--- src/rtl/cim_if_decode.sv ---
// CIM instruction fetch/decode front end: valid/ready intake, decode, and a
// 4-stage control delay line (LD +1, STD/CIM +2, NMC +3, WB +4) with stall/flush.
module cim_if_decode #(
  parameter int unsigned ADDR_W = 8,
  parameter int unsigned DATA_W = 8,
  parameter int unsigned N_ACT  = 3,
  parameter int unsigned CORE_W = 2
) (
  input  logic              clk,
  input  logic              rst_n,
  input  logic              instr_valid,
  output logic              instr_ready,
  input  logic [7:0]        instruction,
  input  logic [ADDR_W-1:0] address,
  input  logic [DATA_W-1:0] data,
  input  logic              stall,
  input  logic              flush,
  output logic              weight_we,
  output logic [ADDR_W-1:0] weight_in_A,
  output logic [N_ACT-1:0]  act_we,
  output logic [ADDR_W-1:0] act_in_A,
  output logic              STDW,
  output logic              STDR,
  output logic [ADDR_W-1:0] STD_A,
  output logic              CIM_en,
  output logic              slide_en,
  output logic [CORE_W-1:0] CIM_Core_A,
  output logic              relu_out_en,
  output logic              WB_en,
  output logic [ADDR_W-1:0] WB_A,
  output logic              illegal_op
);

  localparam logic [0:0] S_IDLE  = 1'b0;
  localparam logic [0:0] S_BURST = 1'b1;

  logic [0:0]        r_state, w_state_nxt;
  logic [DATA_W-1:0] r_rem, w_rem_nxt;
  logic [CORE_W-1:0] r_core, w_core_nxt;
  logic              r_illegal;

  // stage 1: LD consumers plus everything carried downstream
  logic              r_s1_v, r_s1_ldw, r_s1_lda, r_s1_stdw, r_s1_stdr;
  logic              r_s1_cim, r_s1_slide, r_s1_relu, r_s1_wb;
  logic [3:0]        r_s1_ch;
  logic [CORE_W-1:0] r_s1_core;
  logic [ADDR_W-1:0] r_s1_addr;
  logic              r_s2_v, r_s2_stdw, r_s2_stdr, r_s2_cim, r_s2_slide, r_s2_relu, r_s2_wb;
  logic [CORE_W-1:0] r_s2_core;
  logic [ADDR_W-1:0] r_s2_addr;
  logic              r_s3_v, r_s3_relu, r_s3_wb;
  logic [ADDR_W-1:0] r_s3_addr;
  logic              r_s4_v, r_s4_wb;
  logic [ADDR_W-1:0] r_s4_addr;

  logic              w_accept, w_ld, w_illegal;
  logic              w_ldw, w_lda, w_stdw, w_stdr, w_cim, w_slide, w_relu, w_wb;
  logic [3:0]        w_op, w_f, w_ch;
  logic [CORE_W-1:0] w_core;
  logic [ADDR_W-1:0] w_addr;
  logic              w_act_en, w_gate;

  assign w_op        = instruction[7:4];
  assign w_f         = instruction[3:0];
  assign instr_ready = (r_state == S_IDLE) & ~stall & ~flush;
  assign w_accept    = instr_valid & instr_ready;

  // next-state, burst counter and stage-1 load decode
  always_comb begin
    w_state_nxt = r_state;
    w_rem_nxt   = r_rem;
    w_core_nxt  = r_core;
    w_ld        = 1'b0;
    w_illegal   = 1'b0;
    w_ldw       = 1'b0;
    w_lda       = 1'b0;
    w_stdw      = 1'b0;
    w_stdr      = 1'b0;
    w_cim       = 1'b0;
    w_slide     = 1'b0;
    w_relu      = 1'b0;
    w_wb        = 1'b0;
    w_ch        = 4'd0;
    w_core      = '0;
    w_addr      = '0;
    if (flush) begin
      w_state_nxt = S_IDLE;
      w_rem_nxt   = '0;
    end else if (!stall) begin
      case (r_state)
        S_IDLE: begin
          if (w_accept) begin
            w_ld   = 1'b1;
            w_addr = address;
            case (w_op)
              4'd0: ;
              4'd1: w_ldw = 1'b1;
              4'd2: begin
                if (32'(w_f) < N_ACT) begin
                  w_lda = 1'b1;
                  w_ch  = w_f;
                end else begin
                  w_illegal = 1'b1;
                end
              end
              4'd3: w_stdw = 1'b1;
              4'd4: w_stdr = 1'b1;
              4'd5: begin
                w_cim  = 1'b1;
                w_core = w_f[CORE_W-1:0];
              end
              4'd6: begin
                w_cim  = 1'b1;
                w_core = w_f[CORE_W-1:0];
                if (data != '0) begin
                  w_state_nxt = S_BURST;
                  w_rem_nxt   = data;
                  w_core_nxt  = w_f[CORE_W-1:0];
                end
              end
              4'd7: begin
                w_relu = data[0];
                w_wb   = 1'b1;
              end
              default: w_illegal = 1'b1;
            endcase
          end
        end
        S_BURST: begin
          w_ld      = 1'b1;
          w_cim     = 1'b1;
          w_slide   = 1'b1;
          w_core    = r_core;
          w_rem_nxt = r_rem - DATA_W'(1);
          if (r_rem == DATA_W'(1)) w_state_nxt = S_IDLE;
        end
        default: w_state_nxt = S_IDLE;
      endcase
    end
  end

  always_ff @(posedge clk or negedge rst_n) begin
    if (!rst_n) begin
      r_state <= S_IDLE;
      r_rem   <= '0;
      r_core  <= '0;
    end else begin
      r_state <= w_state_nxt;
      r_rem   <= w_rem_nxt;
      r_core  <= w_core_nxt;
    end
  end

  always_ff @(posedge clk or negedge rst_n) begin
    if (!rst_n) r_illegal <= 1'b0;
    else if (w_illegal) r_illegal <= 1'b1;
  end

  // control delay line; flush clears valids, stall freezes everything
  always_ff @(posedge clk or negedge rst_n) begin
    if (!rst_n) begin
      r_s1_v <= 1'b0; r_s1_ldw <= 1'b0; r_s1_lda <= 1'b0; r_s1_stdw <= 1'b0;
      r_s1_stdr <= 1'b0; r_s1_cim <= 1'b0; r_s1_slide <= 1'b0; r_s1_relu <= 1'b0;
      r_s1_wb <= 1'b0; r_s1_ch <= 4'd0; r_s1_core <= '0; r_s1_addr <= '0;
      r_s2_v <= 1'b0; r_s2_stdw <= 1'b0; r_s2_stdr <= 1'b0; r_s2_cim <= 1'b0;
      r_s2_slide <= 1'b0; r_s2_relu <= 1'b0; r_s2_wb <= 1'b0; r_s2_core <= '0;
      r_s2_addr <= '0;
      r_s3_v <= 1'b0; r_s3_relu <= 1'b0; r_s3_wb <= 1'b0; r_s3_addr <= '0;
      r_s4_v <= 1'b0; r_s4_wb <= 1'b0; r_s4_addr <= '0;
    end else if (flush) begin
      r_s1_v <= 1'b0;
      r_s2_v <= 1'b0;
      r_s3_v <= 1'b0;
      r_s4_v <= 1'b0;
    end else if (!stall) begin
      r_s1_v <= w_ld; r_s1_ldw <= w_ldw; r_s1_lda <= w_lda; r_s1_stdw <= w_stdw;
      r_s1_stdr <= w_stdr; r_s1_cim <= w_cim; r_s1_slide <= w_slide;
      r_s1_relu <= w_relu; r_s1_wb <= w_wb; r_s1_ch <= w_ch; r_s1_core <= w_core;
      r_s1_addr <= w_addr;
      r_s2_v <= r_s1_v; r_s2_stdw <= r_s1_stdw; r_s2_stdr <= r_s1_stdr;
      r_s2_cim <= r_s1_cim; r_s2_slide <= r_s1_slide; r_s2_relu <= r_s1_relu;
      r_s2_wb <= r_s1_wb; r_s2_core <= r_s1_core; r_s2_addr <= r_s1_addr;
      r_s3_v <= r_s2_v; r_s3_relu <= r_s2_relu; r_s3_wb <= r_s2_wb;
      r_s3_addr <= r_s2_addr;
      r_s4_v <= r_s3_v; r_s4_wb <= r_s3_wb; r_s4_addr <= r_s3_addr;
    end
  end

  assign w_gate      = ~stall;
  assign weight_we   = r_s1_v & r_s1_ldw & w_gate;
  assign weight_in_A = weight_we ? r_s1_addr : '0;
  assign w_act_en    = r_s1_v & r_s1_lda & w_gate;
  assign act_we      = w_act_en ? (N_ACT'(1) << r_s1_ch) : '0;
  assign act_in_A    = w_act_en ? r_s1_addr : '0;
  assign STDW        = r_s2_v & r_s2_stdw & w_gate;
  assign STDR        = r_s2_v & r_s2_stdr & w_gate;
  assign STD_A       = (STDW | STDR) ? r_s2_addr : '0;
  assign CIM_en      = r_s2_v & r_s2_cim & w_gate;
  assign slide_en    = CIM_en & r_s2_slide;
  assign CIM_Core_A  = CIM_en ? r_s2_core : '0;
  assign relu_out_en = r_s3_v & r_s3_relu & w_gate;
  assign WB_en       = r_s4_v & r_s4_wb & w_gate;
  assign WB_A        = WB_en ? r_s4_addr : '0;
  assign illegal_op  = r_illegal;

endmodule

--- config.mk ---
export PLATFORM = asap7
export DESIGN_NAME = cim_if_decode
export DESIGN_NICKNAME = d
export VERILOG_FILES = /design/src/rtl/cim_if_decode.sv
export SDC_FILE = /design/constraint.sdc
export NUM_CORES = 1
export LEC_CHECK = 0
export ABC_AREA = 1
export BUFFER_PORTS_ARGS = -buffer_cell BUFx4_ASAP7_75t_R
export CORE_MARGIN = 1
export CORE_UTILIZATION = 48
export CORNER = WC
export CTS_CLUSTER_SIZE = 24
export DETAILED_ROUTE_END_ITERATION = 8
export GPL_TIMING_DRIVEN = 0
export PLACE_DENSITY = 0.71
export SETUP_SLACK_MARGIN = 2.0
export SLEW_MARGIN = 20
export SYNTH_ARGS = -nofsm -noshare
export SYNTH_HDL_FRONTEND = slang
export SYNTH_SLANG_ARGS = --single-unit
--- constraint.sdc ---
# times in ps, capacitances in fF
create_clock -name clk -period 375 [get_ports clk]
set_input_delay 75 -clock clk [delete_from_list [all_inputs] [get_ports clk]]
set_output_delay 75 -clock clk [all_outputs]
set_load 1 [all_outputs]
==> flow_summary.ini, run 1 <==
[routing]
routed_wl_um = 1210
ant_nets = 0
first_pass_iters = 4
vias = 4241
wl_per_cell_um = 1.78
drtIter0Drc = 86
vias_per_cell = 6.25
drc = 0

[run_status]
violations = setup timing
status = finished, violations left

[timing]
fmax_mhz = 2270
setup_slack_ps = -66.4
final.period_utilization_pct = 118
rsz0062_at_grt = true
setup_violations = 43
hold_viol_final = 0
slew_violations = 0
skew_ps = 5.85
fin_crit_ps = 441
tightest_slew_ps = 112
maxSlewHeadroom_pct = 65.0

[synthesis]
syn_inst = 411
syn_area_per_cell_um2 = 0.137
synth_warnings = 1
synth_comb_area_leader = simple AND/OR/NAND/NOR gates
synth_xor_area_share_pct = 0.855
yosysTopAreaCell = DFFASRHQNx1
synth.area.top_cells = DFFASRHQNx1 (48%), NOR2x1 (9.8%), AO21x1 (8.2%)
seq_area_frac_synth_pct = 47.8
synth_seq_cells = 71
synth.top_cell.area_share_pct = 47.8
post_synth_and_or_nand_nor_area_fraction_pct = 21.6
syn-cell-area_um2 = 56.3
synthAdderAreaFrac_pct = 0
synth-compound-area-share_pct = 21.0
synth_cell_types = 26

[die]
start_util_pct = 49.5
num_rows = 39
core_um2 = 114
die-area_um2 = 165
die_w_um = 12.8
die_y_um = 12.8
ios = 75

[finish]
final_cells = 679
final_util_pct = 66.6
nets = 625
syn_to_final_growth_pct = 34.5
area.sequential_um2 = 26.9
nFillCells = 624
drive_above_1_share_pct = 29.6
diodes = 0
layout_common_cells = DFFASRHQNx1 (71), TIEHIx1 (71), INVx1 (59)
multi_input_area_um2 = 25.1

[cts]
cts_tree = built
clkSinkCount = 71
htree_levels = 3
cts_made_buffers = 9
clock_latency_ps = 91
clockBufferDepth = 2
clk_pin_slew_worst_paths_ps = 34
root_buffer = BUFx4

[critical_path]
cp.required_ps = 300
cp.arrival_ps = 366
worstSetupPathType = reg -> out
worstSetupEndpointType = primary output
start_kind = flop
regToRegSetupSlack_ps = 16
r2r_start = r_state
cp_max_fo = 8
cp-startpoint = r_s2_v

[power]
max-vdd-ir-drop_uv = 2980
p_per_area_nw_per_um2 = 4560
p_int_uw = 224
switching_power_uw = 120
power.leakage_nw = 935
pwr-share-clk_pct = 33.1
swShare_pct = 34.9
p_comb_share_pct = 23.2
power.share.sequential_pct = 43.6

[global_route]
grt_max_degree = 72
grt_pass1_wl_um = 1920
grt_pass1_vias = 3918
grt-ovfl-total = 0
grt_usage_pct = 9.11

[worst_hold_path]
hp-class = in -> async

[run]
drv_cap = 0

[place]
pre_cts_ws_ps = -43.6
port_buffers = 72
dp.cells = 631
dp_hpwl_um = 882
gp_congestion = 0.534
[sequential cells by signal (all words and copies together) (netlist names), 2 cells and up]
name	cells
r_s3_addr	8
r_s1_ch	2
r_s2_addr	8
r_rem	8
r_s1_core	2
r_core	2
r_s4_addr	8
r_s1_addr	8
r_s2_core	2
[final timing paths]
| check | to | cells after the start |
|---|---|---|
| min in group clk | r_rem[7] | 3 |
| max in group asynchronous | r_s1_ch[0] | 5 |
| worst min-delay path | r_rem[6] | 3 |
| worst max register to register | r_rem[1] | 7 |
| worst max-delay path | STD_A[4] | 6 |
| worst min register to register | r_s4_addr[0] | 1 |
[cell families after synthesis]
logic type	after synthesis
compound gates	113
xor+xnor	3
buf+inv	91
flops	71
other cells	1
simple gates	132
[power groups by stage]
stage	Combinational, mW	Sequential, mW	Clock, mW
4_1_cts	0.0749	0.151	0.115
6_report	0.0802	0.151	0.114
2_1_floorplan	0.0556	0.151	0
3_3_place_gp	0.0718	0.153	0
5_1_grt	0.0849	0.151	0.121
3_5_place_dp	0.0725	0.153	0
[critical path: stages (launching register included)]
cell and delay (ps):
DFFASRHQNx1 111, NOR2x2 28, INVx3 13, AO21x1 36, BUFx6f 36, NOR2x1 21
BUFx4f 30
[per-stage QoR]
| stage | hold slack [ps] | power (mW) | instance area [um^2] | setup TNS (ps) |
|---|---|---|---|---|
| after global routing | 21.9 | 0.358 | 75.7 | -2571 |
| final | 26.6 | 0.345 | 75.7 | -2009 |
| after floorplan | 46.8 | 0.207 | 59.3 | 0 |
| after detailed placement | 84.0 | 0.226 | 68.9 | -721 |
| after CTS | 4.23 | 0.341 | 73.2 | -2037 |
| after global placement | 81.6 | 0.225 | 68.9 | -678 |
[per-layer routing]
metal	up-vias	global-route usage, %	routed length, um
M7	-	0	0
M5	0	2.88	39
M4	57	2.19	104
M3	251	18.1	604
M6	0	0	0
M1	1622	-	-
M2	2311	21.5	458
[repair_timing]
action	4_1_cts	5_1_grt
endpoints found under the setup margin	52	48
gates resized for setup	59	22
hold buffers	0	3
setup buffers	13	11
gates cloned	1	1
endpoints found under the hold margin	0	3
pin swaps	6	11
[cell usage after synthesis, drive strengths merged]
cell and instances:
TIEHI 1, NAND2 20, AO22 2, AND4 1
XOR2 3, AOI21 6, AND2 9, AOI22 4
AND3 26, AO32 9, OR5 1, AO21 53
OR3 6, BUF 28, NOR3 2, OAI22 2
OAI21 35, INV 63, DFFASRHQN 71, OA21 2
NOR2 65, NAND3 2
[final cells by class]
type	instances	share of cell area [%]
timing repair buffer	104	15.2
multi-input combinational	248	33.2
inverter	63	3.74
tie	71	4.10
sequential	71	35.6
clock inverter	4	0.462
buffer	28	3.10
clock buffer	12	1.68
tap	78	3.00
Power figures use the tool's default switching activity.
==> run 2, diff against run 1 <==
MAX_ROUTING_LAYER = M5   (was unset)
==> flow_summary.ini, run 2 (synthesis gave the netlist of run 1 again) <==
[cts]
clkSinkCount = 71
htree_levels = 3
cts_tree = built
root_buffer = BUFx4
clk_pin_slew_worst_paths_ps = 35
clock_latency_ps = 92
cts_made_buffers = 9
clockBufferDepth = 2

[timing]
fin_crit_ps = 442
tightest_slew_ps = 112
setup_violations = 43
final.period_utilization_pct = 118
skew_ps = 5.80
slew_violations = 0
setup_slack_ps = -67.1
maxSlewHeadroom_pct = 64.9
fmax_mhz = 2260
hold_viol_final = 0
rsz0062_at_grt = true

[run_status]
status = finished, violations left
violations = setup timing

[routing]
ant_nets = 0
drtIter0Drc = 79
vias_per_cell = 6.24
drc = 0
route.m3.wl_um = 610
wirelength_m2_um = 465
routed_wl_um = 1200
vias = 4237
first_pass_iters = 4
wl_per_cell_um = 1.77
m4_length_um = 93

[critical_path]
cp.depth = 6
r2r_start = r_state
cp.arrival_ps = 367
worstSetupPathType = reg -> out
worstSetupEndpointType = primary output
crit_family = flip-flops
max_stage_delay_ps = 111
cp.required_ps = 300
cp_max_fo = 8
critical-path-slowest-cell = DFFASRHQNx1
start_kind = flop
crit_end = STD_A[4]
cp-startpoint = r_s2_v
r2r_cells = 6
crit_buf_inv = 3
crit_chain = NOR2x2 > INVx3 > AO21x1 > BUFx6f > NOR2x1 > BUFx4f
reg2reg_to = r_rem[0]
regToRegSetupSlack_ps = 17

[finish]
area.sequential_um2 = 26.9
nFillCells = 624
final_cells = 679
stdcell_area_um2 = 75.7
diodes = 0
drive_above_1_share_pct = 29.6
nets = 625
layout_common_cells = DFFASRHQNx1 (71), TIEHIx1 (71), INVx1 (59)
syn_to_final_growth_pct = 34.5
final_util_pct = 66.6
multi_input_area_um2 = 25.1

[die]
ios = 75
core_um2 = 114
die_y_um = 12.8
start_util_pct = 49.5
die_w_um = 12.8
num_rows = 39
die-area_um2 = 165

[run]
drv_cap = 0

[power]
power.total_uw = 346
p_per_area_nw_per_um2 = 4570
max-vdd-ir-drop_uv = 2980
power.leakage_nw = 935

[place]
gp_congestion = 0.595
dpl_cell_area_um2 = 68.9
dp_hpwl_um = 882
dp.cells = 631
port_buffers = 72

[global_route]
grt_usage_pct = 11.9
grt-ovfl-total = 0
grt_pass1_vias = 3900
grt_max_degree = 72
grt_pass1_wl_um = 1920

[worst_hold_path]
hp-class = in -> async
run 2: cell counts in the layout (fill, tap and decap cells not counted):
No cell type changed its count.
run 2: repair_timing:
item / CTS / global route
gates cloned: 1 / 1
hold buffers: 0 / 3
gates resized for setup: 59 / 22
pin swaps: 6 / 12
hold endpoints to repair: 0 / 3
endpoints found under the setup margin: 52 / 49
setup buffers: 13 / 11
run 2: area by class of cell:
class	instances	area share (%)
buffer	28	3.10
clock buffer	12	1.68
clock inverter	4	0.462
inverter	63	3.74
multi-input combinational	248	33.2
sequential	71	35.6
tap	78	3.00
tie	71	4.10
timing repair buffer	104	15.2
run 2: where the power goes:
part / switching, mW / leakage [nW] / internal [mW]
Sequential: 0.0132 / 141 / 0.137
Clock: 0.0642 / 26.6 / 0.0509
Combinational: 0.0437 / 767 / 0.0357
run 2: how the worst min path moves through the flow:
stage | startpoint | endpoint | slack, ps
after floorplan | rst_n | illegal_op | 47
after global placement | r_s3_addr[2] | r_s4_addr[2] | 82
after detailed placement | r_s3_addr[1] | r_s4_addr[1] | 84
after CTS | flush | r_s3_v | 4
after global routing | rst_n | r_rem[6] | 22
final | rst_n | r_rem[6] | 26
run 2: worst register-to-register path: stages (launching register included):
cell and delay, ps:
DFFASRHQNx1 104, BUFx3 44, BUFx2 61, NOR2x1 34, AO21x1 37, AO21x1 35, NAND2x1 18
run 2: per-layer routing:
layer,up-vias,track usage [%],share of wire [%]
M1,1622,-,-
M7,-,-,0
M5,0,2.76,2.8
M4,56,1.89,7.7
M6,0,-,0
M2,2313,21.6,39
M3,246,18.3,51
run 2: stage by stage:
step | TNS (ps) | worst slack (ps) | hold WS [ps]
2_1_floorplan | 0 | 21.8 | 46.8
3_3_place_gp | -680 | -42.8 | 81.6
3_5_place_dp | -722 | -43.6 | 84.0
4_1_cts | -2040 | -68.4 | 4.20
5_1_grt | -2566 | -81.6 | 22.2
6_report | -2030 | -67.1 | 26.4
==> run 3, diff against run 2 <==
ABC_AREA = unset   (was 1)
TNS_END_PERCENT = 5   (was unset)
==> flow_summary.ini, run 3 <==
[die]
die_w_um = 12.6
die-area_um2 = 158
ios = 75
start_util_pct = 49.6
die_y_um = 12.6
num_rows = 38
core_um2 = 108

[worst_hold_path]
min_to = r_s2_v
hp-start = flush
hold_path_depth = 3
hp-class = in -> reg

[place]
port_buffers = 73
dp_hpwl_um = 818
gp_congestion = 0.647

[timing]
fmax_mhz = 2260
skew_ps = 8.46
hold_viol_final = 0
fin_crit_ps = 442
setup_violations = 48
slew_violations = 0
final.period_utilization_pct = 118
rsz0062_at_grt = true
tightest_slew_ps = 95.9
maxSlewHeadroom_pct = 70.0
setup_slack_ps = -67.0

[synthesis]
syn-cell-area_um2 = 53.6
ys_top_cells_by_count = DFFASRHQNx1 (71), NOR2x1 (45), INVx1 (39)
synth_seq_cells = 71
yosysTopAreaCell = DFFASRHQNx1
synth_warnings = 1
async_flop_share_pct = 100
synth_most_common_cell = DFFASRHQNx1
synth.area.top_cells = DFFASRHQNx1 (50%), NOR2x1 (7.3%), AOI21x1 (5.7%)
seq_area_frac_synth_pct = 50.2
synth_cell_types = 30
syn_area_per_cell_um2 = 0.146
syn_inst = 367
synthFlopType = DFFASRHQNx1
synth.top_cell.area_share_pct = 50.2

[routing]
routed_wl_um = 1080
vias = 3819
drtIter0Drc = 84
wl_per_cell_um = 1.77
first_pass_iters = 3
vias_per_cell = 6.28
wirelength_m2_um = 447
ant_nets = 0
m4_length_um = 91
route.m3.wl_um = 505
drc = 0

[power]
max-vdd-ir-drop_uv = 3120
power.leakage_nw = 830
power.total_uw = 370
p_per_area_nw_per_um2 = 5280

[cts]
cts_made_buffers = 9
clockBufferDepth = 2
root_buffer = BUFx2
htree_levels = 3
clkSinkCount = 71
cts_tree = built
clock_latency_ps = 94
clk_pin_slew_worst_paths_ps = 50

[critical_path]
worstSetupPathType = reg -> out
worstSetupEndpointType = primary output
r2r_cells = 6
regToRegSetupSlack_ps = -16
cp.arrival_ps = 367
max_stage_delay_ps = 104
reg2reg_to = r_rem[4]
start_kind = flop
r2r_start = r_state
crit_buf_inv = 1
cp.required_ps = 300
crit_chain = OR2x2 > AO21x2 > NOR2x1 > BUFx4f
cp_max_fo = 8
critical-path-slowest-cell = DFFASRHQNx1
crit_family = flip-flops

[global_route]
grt_pass1_wl_um = 1740
grt_pass1_vias = 3515
grt-ovfl-total = 0
grt_usage_pct = 11.0
grt_max_degree = 72

[finish]
drive_above_1_share_pct = 36.7
nFillCells = 596
layout_common_cells = DFFASRHQNx1 (71), TIEHIx1 (71), NOR2x1 (45)
final_util_pct = 64.9
syn_to_final_growth_pct = 30.8
diodes = 0
nets = 556

[run]
drv_cap = 0

[run_status]
status = finished, violations left
violations = setup timing
## run 3: changes by cell type in the layout (fill, tap and decap cells not counted), sizes merged, moves of 4 or more
cell and change:
AO21 -39, OAI21 -35, INV -27, AOI21 +20, OA21 +19, AND2 +18, NOR2 -18, BUF -17
AND3 -13, AND4 +4, AO32 +4, AOI22 -4, OR2 +4
## run 3: worst max path at each step
stage | startpoint | end | depth (start not counted)
6_report | r_s2_v | STD_A[6] | 4
5_1_grt | r_s2_v | STD_A[6] | 4
4_1_cts | r_s2_v | STD_A[6] | 4
3_5_place_dp | stall | r_rem[7] | 7
3_3_place_gp | stall | r_rem[7] | 7
2_1_floorplan | flush | r_rem[4] | 7
## run 3: cells by family (layout without fill, tap and decap cells)
| family | after synthesis | count (layout) | synth area share (%) |
|---|---|---|---|
| other | 1 | 71 | 0.0816 |
| buffers and inverters | 72 | 167 | 7.81 |
| DFF | 71 | 71 | 50.2 |
| xor gates and xnor gates | 3 | 3 | 0.898 |
| AOI/OAI and AO/OA | 89 | 89 | 19.0 |
| and+or+nand+nor | 131 | 131 | 22.0 |
## run 3: power by group
group / total [mW] / switching (mW) / internal, mW / leakage [nW]
clock network: 0.114 / 0.0583 / 0.0553 / 26.9
logic: 0.0777 / 0.0358 / 0.0412 / 639
registers: 0.179 / 0.0186 / 0.160 / 165
total: 0.370 / 0.113 / 0.257 / 830
## run 3: final cells by class
cell class	instances	area, um^2	area share [%]
plain buffers	31	2.83	4.03
clock buffers	15	1.56	2.23
clock inverters	1	0.0875	0.125
inverters	39	1.71	2.43
multi-input cells	223	22.7	32.3
flip-flops and latches	71	26.9	38.4
well taps	76	2.22	3.16
tie cells	71	3.11	4.43
repair buffers	81	9.03	12.9
## run 3: layer usage
| metal | global-route usage [%] | vias up | part of all wire, % |
|---|---|---|---|
| M7 | - | - | 0 |
| M2 | 21.1 | 2083 | 42 |
| M6 | - | 0 | 0 |
| M3 | 15.9 | 231 | 47 |
| M4 | 2.02 | 51 | 8.4 |
| M5 | 2.62 | 0 | 3.0 |
| M1 | - | 1454 | - |
## run 3: per-stage QoR
step	hold slack, ps	area [um^2]	TNS (ps)	worst slack [ps]	instances
after floorplan	46.8	56.8	0	1.20	437
after global placement	82.4	66.5	-1511	-51.0	586
after global routing	5.81	70.1	-3274	-84.9	608
final	14.4	70.1	-2426	-67.0	608
after detailed placement	83.0	66.5	-1588	-53.9	586
after CTS	13.1	69.3	-2546	-69.6	604
## run 3: repair_timing
action                     in CTS  in global routing
setup buffers                   3                  0
pin swaps                       4                  2
gates cloned                    0                  0
resized for setup              50                  0
hold endpoints to repair        2                 11
hold buffers                    1                  2
setup endpoints to repair      58                 50
## run 3: worst register-to-register path: stages (launching register included)
cell and delay (ps):
DFFASRHQNx1 105, BUFx3 44, AND4x2 63, AO31x2 51, AND2x4 41, AO32x1 38, BUFx3 25
